## config.mk

```make
export PLATFORM = asap7
export DESIGN_NAME = mem_access_ctrl
export DESIGN_NICKNAME = d
export VERILOG_FILES = /design/src/rtl/mem_access_ctrl.sv
export SDC_FILE = /design/constraint.sdc
export NUM_CORES = 1
export LEC_CHECK = 0
export BUFFER_PORTS_ARGS = -buffer_cell BUFx4_ASAP7_75t_R
export CAP_MARGIN = 10
export CELL_PAD_IN_SITES_DETAIL_PLACEMENT = 0
export CELL_PAD_IN_SITES_GLOBAL_PLACEMENT = 1
export CORE_MARGIN = 1
export CORE_UTILIZATION = 41
export CORNER = TC
export CTS_BUF_LIST = BUFx16f_ASAP7_75t_R
export DETAILED_ROUTE_END_ITERATION = 10
export GPL_ROUTABILITY_DRIVEN = 0
export PLACE_DENSITY = 0.85
export SYNTH_ARGS = -nofsm -noshare
export SYNTH_HDL_FRONTEND = slang
export SYNTH_SLANG_ARGS = --single-unit
```

## constraint.sdc

```tcl
# times in ps, capacitances in fF
create_clock -name clk -period 790 [get_ports clk]
set_clock_uncertainty 15 [all_clocks]
set_input_delay 118.5 -clock clk [delete_from_list [all_inputs] [get_ports clk]]
set_output_delay 118.5 -clock clk [all_outputs]
set_load 2 [all_outputs]
```

## src/rtl/mem_access_ctrl.sv

```systemverilog
// Single-port RAM access sequencer arbitrating IF (read-only) and MEM (read/write) with fixed latency.
// Optional statistics counters enabled by defining MEM_ACCESS_STATS_EN.
module mem_access_ctrl #(
  parameter int unsigned WAIT_CYCLES = 4,
  parameter int unsigned CNT_W       = 4
) (
  input  logic        clk,
  input  logic        rst,
  input  logic        if_req,
  input  logic [31:0] if_addr,
  output logic [31:0] if_rdata,
  output logic        if_ready,
  input  logic        MEM_R_EN,
  input  logic        MEM_W_EN,
  input  logic [31:0] mem_addr,
  input  logic [31:0] mem_wdata,
  output logic [31:0] mem_rdata,
  output logic        mem_ready,
  output logic        freeze,
  output logic        ram_en,
  output logic        ram_we,
  output logic [31:0] ram_addr,
  output logic [31:0] ram_wdata,
  input  logic [31:0] ram_rdata,
  output logic [31:0] stall_cnt,
  output logic [31:0] access_cnt
);

  localparam int unsigned DATA_W = 32;
  localparam int unsigned ADDR_W = 32;

  typedef enum logic [1:0] {
    ST_IDLE   = 2'd0,
    ST_ACCESS = 2'd1,
    ST_DONE   = 2'd2
  } state_e;

  state_e              state_q;
  logic [CNT_W-1:0]    cnt_q;
  logic                grant_mem_q;
  logic                last_mem_q;
  logic [DATA_W-1:0]   if_rdata_q;
  logic [DATA_W-1:0]   mem_rdata_q;
  logic                if_ready_q;
  logic                mem_ready_q;
  logic                ram_en_q;
  logic                ram_we_q;
  logic [ADDR_W-1:0]   ram_addr_q;
  logic [DATA_W-1:0]   ram_wdata_q;

  logic mem_pend;
  logic pick_mem;

  // A tie goes to whichever requester was not served last.
  always_comb begin
    mem_pend = MEM_R_EN | MEM_W_EN;
    pick_mem = mem_pend & (~if_req | ~last_mem_q);
  end

  // Sequencer: grant in IDLE, hold RAM controls through ACCESS, pulse ready in DONE.
  always_ff @(posedge clk or negedge rst) begin
    if (!rst) begin
      state_q     <= ST_IDLE;
      cnt_q       <= '0;
      grant_mem_q <= 1'b0;
      last_mem_q  <= 1'b0;
      if_rdata_q  <= '0;
      mem_rdata_q <= '0;
      if_ready_q  <= 1'b0;
      mem_ready_q <= 1'b0;
      ram_en_q    <= 1'b0;
      ram_we_q    <= 1'b0;
      ram_addr_q  <= '0;
      ram_wdata_q <= '0;
    end else begin
      if_ready_q  <= 1'b0;
      mem_ready_q <= 1'b0;
      case (state_q)
        ST_IDLE: begin
          if (if_req || mem_pend) begin
            grant_mem_q <= pick_mem;
            ram_addr_q  <= pick_mem ? mem_addr : if_addr;
            ram_we_q    <= pick_mem & MEM_W_EN;
            if (pick_mem) begin
              ram_wdata_q <= mem_wdata;
            end
            ram_en_q    <= 1'b1;
            cnt_q       <= CNT_W'(WAIT_CYCLES - 1);
            state_q     <= ST_ACCESS;
          end
        end
        ST_ACCESS: begin
          if (cnt_q == '0) begin
            if (!grant_mem_q) begin
              if_rdata_q <= ram_rdata;
            end else if (!ram_we_q) begin
              mem_rdata_q <= ram_rdata;
            end
            last_mem_q  <= grant_mem_q;
            if_ready_q  <= ~grant_mem_q;
            mem_ready_q <= grant_mem_q;
            ram_en_q    <= 1'b0;
            ram_we_q    <= 1'b0;
            state_q     <= ST_DONE;
          end else begin
            cnt_q <= cnt_q - CNT_W'(1);
          end
        end
        ST_DONE: begin
          state_q <= ST_IDLE;
        end
        default: begin
          state_q <= ST_IDLE;
        end
      endcase
    end
  end

  assign if_rdata  = if_rdata_q;
  assign mem_rdata = mem_rdata_q;
  assign if_ready  = if_ready_q;
  assign mem_ready = mem_ready_q;
  assign ram_en    = ram_en_q;
  assign ram_we    = ram_we_q;
  assign ram_addr  = ram_addr_q;
  assign ram_wdata = ram_wdata_q;

  // A requester stalls the pipeline until its own ready pulse.
  assign freeze = (if_req & ~if_ready_q) | (mem_pend & ~mem_ready_q);

`ifdef MEM_ACCESS_STATS_EN
  logic [31:0] stall_cnt_q;
  logic [31:0] access_cnt_q;

  always_ff @(posedge clk or negedge rst) begin
    if (!rst) begin
      stall_cnt_q  <= '0;
      access_cnt_q <= '0;
    end else begin
      if (freeze) begin
        stall_cnt_q <= stall_cnt_q + 32'd1;
      end
      if (if_ready_q || mem_ready_q) begin
        access_cnt_q <= access_cnt_q + 32'd1;
      end
    end
  end

  assign stall_cnt  = stall_cnt_q;
  assign access_cnt = access_cnt_q;
`else
  assign stall_cnt  = '0;
  assign access_cnt = '0;
`endif

endmodule

```

# Word-level counts from Yosys, hierarchy flattened
# Cells that the tools add are included.
# word_totals
input_bits	133
output_inout_bits	197
wordCells	58
register_bits	140
# op_classes
reduce_logical	12
add_sub_neg	1
n_mux	16
bitwise_logic	13
eq_ne	4
# op_table
cell	count
$mux W32	1
$reduce_and A3 Y1	4
$mux W4	2
$pmux W4 S2	1
$mux W1	7
$ne A2 B2 Y1 const B	3
$not A1 Y1	6
$reduce_and A2 Y1	3
$and A1 B1 Y1	4
$logic_not A4 Y1	1
$mux W2	2
$pmux W1 S2	2
$pmux W2 S2	1
$reduce_and A4 Y1	1
$sub A4 B1 Y4 const B	1
$or A1 B1 Y1	3
$eq A2 B1 Y1 const B	1
$logic_not A2 Y1	1
$reduce_bool A2 Y1	1
$logic_or A1 B1 Y1	1

# Depth between registers and ports, before layout
# Gate-level depths: netlist (run 1).
# logic_depth
ltp_word	6
ltp_mapped	7
ltp_nobuf	4

# Worst setup path after synthesis (run 1)
# OpenSTA, ideal clock, no wires.
# synth_path
path_type	input port to output port
from	input MEM_R_EN
to	output freeze
arrival_ps	224.1
path_slack_ps	432.4
path_stages	4
cell_sequence	OR2x2 > BUFx3 > BUFx2 > AO22x1
# synth_between
elab_chain_len	3
# synth_rtl
element	line_no	text
from (decl)	13	input logic MEM_R_EN,
$or A1 B1 Y1	56	mem_pend = MEM_R_EN | MEM_W_EN;
$and A1 B1 Y1	129	assign freeze = (if_req & ~if_ready_q) | (mem_pend & ~mem_ready_q);
$or A1 B1 Y1	129	
to (decl)	19	output logic freeze,
# Every way passes these cells.

# Worst setup path in the final report (run 1)
# layout_path
from	register last_mem_q
to	register ram_wdata_q[20] (netlist: ram_wdata[20])
# layout_between
elab_chain_len	4
# layout_rtl
element	line_no	text
from (decl)	41	logic last_mem_q;
from (signal assigned)	99	last_mem_q <= grant_mem_q;
$not A1 Y1	57	pick_mem = mem_pend & (~if_req | ~last_mem_q);
$or A1 B1 Y1	57	
$and A1 B1 Y1	57	
$reduce_and A3 Y1 (no line)	n/a	
to (signal assigned)	85	ram_wdata_q <= mem_wdata;
to (decl)	49	logic [DATA_W-1:0] ram_wdata_q;
# Every way passes these cells.
# A chain may end at the register's enable or synchronous reset.

==> flow_summary.ini, run 1 <==
[critical_path]
r2r-end = ram_wdata[20]
worst-path-stages = 5
cp_slowest_cell = DFFASRHQNx1
reg2reg_setup_slack_ps = 323
r2r-start = last_mem_q
critPathLaunchType = flip-flop
path_class = reg -> reg
crit_path_end_kind = flip-flop
cp_data_required_time_ps = 814
cp.arrival_ps = 491
path_max_fanout = 41
cp_cell_sequence = INVx1 > AO221x2 > BUFx3 > NAND2x1 > OA21x2
critPathLaunch = last_mem_q
cp_top_family = flip-flops
cp_num_buf_inv = 2
critPathMaxStageDelay_ps = 151
critPathCapture = ram_wdata[20]
worstRegToRegCells = 5

[sta]
setup_tns_ps = 0
fmax_mhz = 2140
finalCriticalPeriod_ps = 467
fin_crit_sh_pct = 59.2
hold_violations = 0
slew_violations = 0
rsz0062_at_grt = no
relSlewSlack_pct = 18.3
tightestPinTransition_ps = 261
setup_violations = 0

[logic_synthesis]
postSynthAreaPerCell_um2 = 0.137
synth_top_area_cell = DFFASRHQNx1
yosys.area_share.simple_pct = 12.6
synth_compound_area_share_pct = 20.3
synth_warnings = 1
synthDistinctLibCells = 27
synthAdderAreaFrac_pct = 0
yosysSeqAreaShare_pct = 51.8
netlist.area_leader.share_pct = 51.8
netlist_area_um2 = 102
synth_xor_area_share_pct = 0.157
synthTopCellsByArea = DFFASRHQNx1 52%, OA21x2 6.9%, BUFx2 6.8%
synth_comb_area_leader = compound AO/OA/AOI/OAI gates
async_flop_share_pct = 100
synth_commonest_cells = 144 x INVx1, 140 x DFFASRHQNx1, 95 x BUFx2
yosys_register_bits = 140
synth_ff_type = DFFASRHQNx1
yosysMostFrequentCell = INVx1
syn-instance-count = 749

[cts]
cts_buffers = 17
cts_buffer_depth = 2
post_cts_resized = 0
clock_latency_ps = 59
cts_max_level = 4
cts-root-buf = BUFx16f
hold_buffers = 0
cts_sinks = 140
cts_tree = built
clkTransAtPathRegs_ps = 12
post-cts-setup-buffers = 0

[global_route]
grt_max_degree = 77
grt_pass1_vias = 7194
grt_use_total_pct = 9.06
gr-total-overflow = 0
grt_pass1_wl_mm = 3.73

[final_layout]
drive_gt1_share_pct = 38.4
fin_area_um2 = 141
diodes = 0
regArea_um2 = 53.1
nNetsFinal = 1263
multi_input_area_um2 = 33.9
utilization_pct = 57.3
area_delta_synth_final_pct = 38.0
n_fill_cell = 1373

[min_path]
hp-class = reg -> reg

[pwr]
clockPowerShare_pct = 20.7
switching_share_pct = 34.5
p_sw_mw = 0.449
p_int_mw = 0.852
static-leakage-power_nw = 102
comb_power_share_pct = 46.2
vdd_drop_max_mv = 3.15
p_seq_share_pct = 33.1
power_density_mw_per_mm2 = 9210

[placed_design]
io_buffers = 265
dp_hpwl_mm = 1.76
place_area_um2 = 133

[job]
drv_cap = 0

[die]
row_count = 58
die_y_um = 17.8
ios = 330
core_area_um2 = 247
die_w_um = 17.8
start_util_pct = 41.5
die_area_um2 = 317

[route]
detail_route.wl_per_cell_um = 1.90
drc = 0
ant_nets = 0
drt-initial-drc-count = 194
vias_per_cell = 5.99
drt_wl_total_mm = 2.39
num_vias = 7540
dr.pass1.iters = 4

[status]
status = finished, final reports clean
sequential cells by signal (all words and copies together) (netlist names):
register     count
cnt_q            4
grant_mem_q      1
if_rdata        32
if_ready         1
last_mem_q       1
mem_rdata       32
mem_ready        1
ram_addr        32
ram_en           1
ram_wdata       32
ram_we           1
state_q          2
final cells by class:
class / count / area share [%]
Multi-Input combinational cell: 352 / 23.9
Tie cell: 204 / 6.31
Clock inverter: 15 / 2.01
Timing Repair Buffer: 271 / 19.5
Sequential cell: 140 / 37.5
Inverter: 144 / 4.45
Clock buffer: 17 / 3.86
Tap cell: 116 / 2.39
worst reg2reg max path, delay by kind of cell, from the launching register on:
family,cells,stage delay [ps]
flip-flops,1,151
AO/OA/AOI/OAI,2,121
buffers and inverters,2,135
AND/OR/NAND/NOR,1,27
layout by cell type, fill, tap and decap left out, drive strengths merged:
cell	instances
BUF	288
INV	153
DFFASRHQN	140
TIEHI	140
AO21	95
NAND2	69
OA21	69
TIELO	64
OA211	34
AND3	32
NOR2	32
OAI21	6
CKINVDC	6
OR3	3
OR2	2
OR5	2
AND2	2
AO22	1
AND4	1
AND5	1
XNOR2	1
OA22	1
AO221	1
per-layer routing:
metal / vias up / track usage (%) / routed length [um]
M1: 2850 / - / -
M2: 3906 / 20.5 / 881
M3: 577 / 15.8 / 1040
M4: 207 / 4.37 / 278
M5: 0 / 4.70 / 189
M6: 0 / 0 / 0
M7: - / 0 / 0
logic make-up after synthesis:
logic type | Yosys count
other | 2
DFF | 140
buffers and inverters | 255
AOI/OAI and AO/OA | 207
and+or+nand+nor | 144
xor gates and xnor gates | 1
worst min-delay path by stage:
stage | startpoint | to | slack (ps) | cells past startpoint
final | ram_en | ram_en | 43 | 1
after global routing | ram_en | ram_en | 44 | 1
after CTS | ram_en | ram_en | 43 | 1
after detailed placement | ram_en | ram_en | 42 | 1
after global placement | ram_en | ram_en | 43 | 1
after floorplan | ram_en | ram_en | 40 | 1
power by group through the flow:
stage,combinational (mW),clock (mW),sequential (mW)
detailed placement,0.605,0,0.434
CTS,0.607,0.273,0.432
finish,0.601,0.270,0.431
global route,0.631,0.280,0.438
global placement,0.602,0,0.435
floorplan,0.413,0,0.420
metrics by stage:
stage | total power, mW | hold WS, ps | setup slack [ps] | instances
after CTS | 1.31 | 42.7 | 330 | 1259
after floorplan | 0.833 | 40.1 | 432 | 951
after global routing | 1.35 | 43.5 | 305 | 1259
final | 1.30 | 42.8 | 323 | 1259
after detailed placement | 1.04 | 42.1 | 309 | 1227
after global placement | 1.04 | 43.5 | 313 | 1227
(Power assumes the default switching activity.)
==> inputs of run 2 (changes only) <==
CORE_UTILIZATION = 38   (was 41)
PLACE_DENSITY = 0.79   (was 0.85)
clock period = 440 ps   (was 790 ps; I/O delays follow)
==> run 2 against run 1 <==
Setup slack lost 220 ps. Largest power group unchanged. Worst hold slack lost 37 ps. Maximum frequency grew 37%. First-iteration DRC count shrank 2.1%. Sequential power grew 77%. Final area shrank 0.22%.
==> flow_summary.ini, run 2 (synthesis gave the netlist of run 1 again) <==
[route]
drt_wl_total_mm = 2.43
num_vias = 7586
detail_route.wl_per_cell_um = 1.92
dr_wl_m4_um = 284
dr.pass1.iters = 4
dr_wl_m3_mm = 1.03
vias_per_cell = 5.98
ant_nets = 0
drt-initial-drc-count = 190
drc = 0
wl_m2_um = 931

[critical_path]
cp.arrival_ps = 376
cp_slowest_cell = AND5x2
critPathLaunchType = flip-flop
crit_path_end_kind = flip-flop
critPathMaxStageDelay_ps = 81
cp_cell_sequence = AND4x1 > AND5x2 > BUFx3 > NOR2x1 > AO21x2
path_max_fanout = 21
path_class = reg -> reg
cp_data_required_time_ps = 475

[final_layout]
diodes = 0
drive_gt1_share_pct = 38.5
nNetsFinal = 1268
fin_area_um2 = 141
utilization_pct = 53.2
layout_common_cells = 265 x BUFx4, 146 x INVx1, 140 x DFFASRHQNx1, 140 x TIEHIx1, 70 x AO21x1
layout_commonest_cell = BUFx4
area_delta_synth_final_pct = 37.7

[die]
core_area_um2 = 265
die_area_um2 = 339
ios = 330
die_w_um = 18.4
row_count = 60
start_util_pct = 38.6
die_y_um = 18.4

[global_route]
gr-total-overflow = 0
grt_pass1_wl_mm = 3.78
grt_max_degree = 78
grt_pass1_vias = 7182
grt_use_total_pct = 8.64

[sta]
hold_violations = 0
fin_crit_sh_pct = 77.6
rsz0062_at_grt = no
slew_violations = 0
relSlewSlack_pct = 21.4
setup_tns_ps = 0
fmax_mhz = 2930
setup_violations = 0
tightestPinTransition_ps = 251
finalCriticalPeriod_ps = 341

[job]
drv_cap = 0

[cts]
cts_max_level = 4
cts_buffers = 17
cts_buffer_depth = 2
post_cts_resized = 0
hold_buffers = 0
post-cts-setup-buffers = 0
cts_tree = built
clkTransAtPathRegs_ps = 12
clock_latency_ps = 59
cts_sinks = 140
cts-root-buf = BUFx16f

[placed_design]
dp_hpwl_mm = 1.79
io_buffers = 265
place_area_um2 = 134

[min_path]
hp-class = in -> async

[status]
status = finished, final reports clean

[pwr]
vdd_drop_max_mv = 6.18
power_density_mw_per_mm2 = 16400
static-leakage-power_nw = 103
run 2: cell count changes in the layout (fill, tap and decap cells not counted):
| cell | delta |
|---|---|
| CKINVDCx6p67 | -3 |
| CKINVDCx8 | -1 |
| INVx4 | +1 |
| INVx6 | -1 |
| BUFx6f | +4 |
| INVx1 | +2 |
| INVx2 | +3 |
| INVx3 | -1 |
| BUFx10 | +1 |
run 2: cell type report:
class | instances | area [um2]
timing repair buffer | 276 | 28.4
clock buffer | 17 | 5.45
tie | 204 | 8.92
clock inverter | 15 | 1.63
sequential | 140 | 53.1
fill | 1484 | 124
inverter | 144 | 6.30
multi-input combinational | 352 | 33.9
tap | 120 | 3.50
run 2: report_power, final:
part	total [mW]	switching [mW]	internal, mW
combinational	1.10	0.492	0.604
clock	0.460	0.183	0.278
sequential	0.762	0.117	0.645
run 2: through the flow:
step	setup WS, ps	hold slack, ps	total power [mW]	cells
4_1_cts	99.5	16.3	2.34	1268
5_1_grt	89.6	14.1	2.41	1268
3_5_place_dp	84.3	44.1	1.87	1236
6_report	98.7	5.75	2.32	1268
3_3_place_gp	83.5	45.4	1.87	1236
2_1_floorplan	175	29.8	1.50	951
run 2: worst paths after layout:
kind,startpoint,to,slack [ps],cells past startpoint
setup / recovery,cnt_q[0],mem_rdata[2],99,5
max in group asynchronous,rst,if_rdata[30],229,2
min in group clk,mem_wdata[24],ram_wdata[24],18,2
setup reg to reg,cnt_q[0],mem_rdata[2],99,5
hold reg to reg,ram_en,ram_en,45,1
hold / removal,rst,if_rdata[9],6,1
run 2: critical path, delay by kind of cell (launching register included):
family	cells	cell delay, ps
AOI/OAI and AO/OA	1	27
buffers and inverters	1	55
and+or+nand+nor	3	147
DFF	1	74
run 2: layer usage:
| layer | vias up | part of all wire (%) | track usage (%) |
|---|---|---|---|
| M7 | - | 0 | 0 |
| M2 | 3986 | 38 | 20.0 |
| M3 | 543 | 42 | 14.9 |
| M1 | 2860 | - | - |
| M5 | 0 | 7.5 | 4.09 |
| M6 | 0 | 0 | 0 |
| M4 | 197 | 12 | 4.29 |
==> inputs of run 3 (changes only) <==
clock period = 315 ps   (was 440 ps; I/O delays follow)
==> run 3 against run 2 <==
Clock-buffer cell count unchanged. Final cell count grew 4.6%. Flip-flop and latch count unchanged. Non-clock buffer count rose by 58. Routed wire length increased by 2.4%. Sequential share of layout area is 1.3 points lower. Die area unchanged. Final area rose by 3.5%. Critical path depth down 2. First-iteration DRC count down 14%. Clock power grew 51%. Global-route usage hardly changed. Critical path type unchanged. Critical endpoint is now ram_addr[11]. Largest power group unchanged.
==> flow_summary.ini, run 3 (synthesis gave the netlist of run 1 again) <==
[critical_path]
critPathMaxStageDelay_ps = 107
cp.arrival_ps = 316
crit_path_end_kind = flip-flop
cp_cell_sequence = OAI21x1 > AO21x1 > OA21x2
cp_data_required_time_ps = 339
path_class = reg -> reg
cp_slowest_cell = OAI21x1
reg2reg_setup_slack_ps = 24
critPathLaunchType = flip-flop
path_max_fanout = 32

[sta]
slew_violations = 0
rsz0062_at_grt = no
tightestPinTransition_ps = 232
hold_violations = 0
setup_tns_ps = 0
finalCriticalPeriod_ps = 291
setup_violations = 0
fin_crit_sh_pct = 92.5
relSlewSlack_pct = 27.5
fmax_mhz = 3430

[final_layout]
drive_gt1_share_pct = 41.6
fin_area_um2 = 146
layout_commonest_cell = BUFx4
nNetsFinal = 1326
layout_common_cells = 265 x BUFx4, 144 x INVx1, 140 x DFFASRHQNx1, 140 x TIEHIx1, 70 x AO21x1
area_delta_synth_final_pct = 42.6
diodes = 0

[route]
detail_route.wl_per_cell_um = 1.88
drc = 0
num_vias = 7832
drt_wl_total_mm = 2.49
dr.pass1.iters = 3
vias_per_cell = 5.91
dr_wl_m4_um = 287
drt-initial-drc-count = 163
ant_nets = 0
dr_wl_m3_mm = 1.09
wl_m2_um = 943

[cts]
post_cts_resized = 0
cts_tree = built
cts_sinks = 140
hold_buffers = 21
clkTransAtPathRegs_ps = 14
cts-root-buf = BUFx16f
clock_latency_ps = 62
cts_buffer_depth = 2
cts_max_level = 4
cts_buffers = 17
post-cts-setup-buffers = 0

[pwr]
vdd_drop_max_mv = 8.80
power_density_mw_per_mm2 = 22700
p_int_mw = 2.17
static-leakage-power_nw = 109
p_seq_share_pct = 32.0
comb_power_share_pct = 47.0
p_sw_mw = 1.15
clockPowerShare_pct = 21.0
switching_share_pct = 34.7

[placed_design]
io_buffers = 265
dp_hpwl_mm = 1.83
place_area_um2 = 135

[die]
row_count = 60
die_w_um = 18.4
ios = 330
die_y_um = 18.4
core_area_um2 = 265
die_area_um2 = 339
start_util_pct = 38.6

[global_route]
gr-total-overflow = 0
grt_pass1_wl_mm = 3.78
grt_pass1_vias = 7181
grt_max_degree = 64
grt_use_total_pct = 8.67

[min_path]
hp-class = in -> reg

[status]
status = finished, final reports clean

[job]
drv_cap = 0
## run 3: cell types whose count changed in the layout (fill, tap and decap cells not counted), sizes merged
cell     delta
BUF        +58
CKINVDC     -1
INV         +1
## run 3: worst max-delay path: cells and delay by family, from the launching register on
| family | cells | cell delay (ps) |
|---|---|---|
| AOI/OAI and AO/OA | 3 | 170 |
| DFF | 1 | 71 |
## run 3: final timing paths
| check | from | endpoint | cells after the start |
|---|---|---|---|
| max in group asynchronous | rst | mem_rdata[16] | 3 |
| min reg2reg | ram_en | ram_en | 1 |
| max reg2reg | last_mem_q | ram_addr[11] | 3 |
| min | ram_rdata[5] | mem_rdata[5] | 2 |
| min in group asynchronous | rst | if_rdata[11] | 2 |
| max | last_mem_q | ram_addr[11] | 3 |
## run 3: layout make-up
cell class                 count  area [um2]
tap                          120        3.50
clock inverter                15        2.03
clock buffer                  17        5.45
inverter                     144        6.30
fill                        1458         119
tie                          204        8.92
sequential                   140        53.1
multi-input combinational    352        33.9
timing repair buffer         334        32.9
## run 3: layer usage
layer | part of all wire, % | global-route usage, % | vias up
M1 | - | - | 2976
M2 | 38 | 19.9 | 4105
M3 | 44 | 15.0 | 557
M4 | 12 | 4.48 | 194
M5 | 6.7 | 3.91 | 0
M6 | 0 | 0 | 0
M7 | 0 | 0 | -
## run 3: power by group through the flow
stage / clock, mW / combinational [mW] / sequential [mW]
5_1_grt: 0.721 / 1.64 / 1.08
6_report: 0.695 / 1.56 / 1.06
2_1_floorplan: 0 / 1.04 / 1.05
3_3_place_gp: 0 / 1.55 / 1.07
4_1_cts: 0.703 / 1.57 / 1.07
3_5_place_dp: 0 / 1.56 / 1.07
## run 3: per-stage QoR
step	setup WS, ps	hold WS, ps	std cells	power [mW]	utilization (%)
2_1_floorplan	50.4	11.1	951	2.09	-
3_3_place_gp	25.9	42.0	1246	2.63	51.0
3_5_place_dp	22.4	42.6	1246	2.63	51.0
4_1_cts	24.3	0.780	1299	3.34	54.4
5_1_grt	12.4	0.0667	1326	3.44	55.1
6_report	23.7	0.0158	1326	3.32	55.1
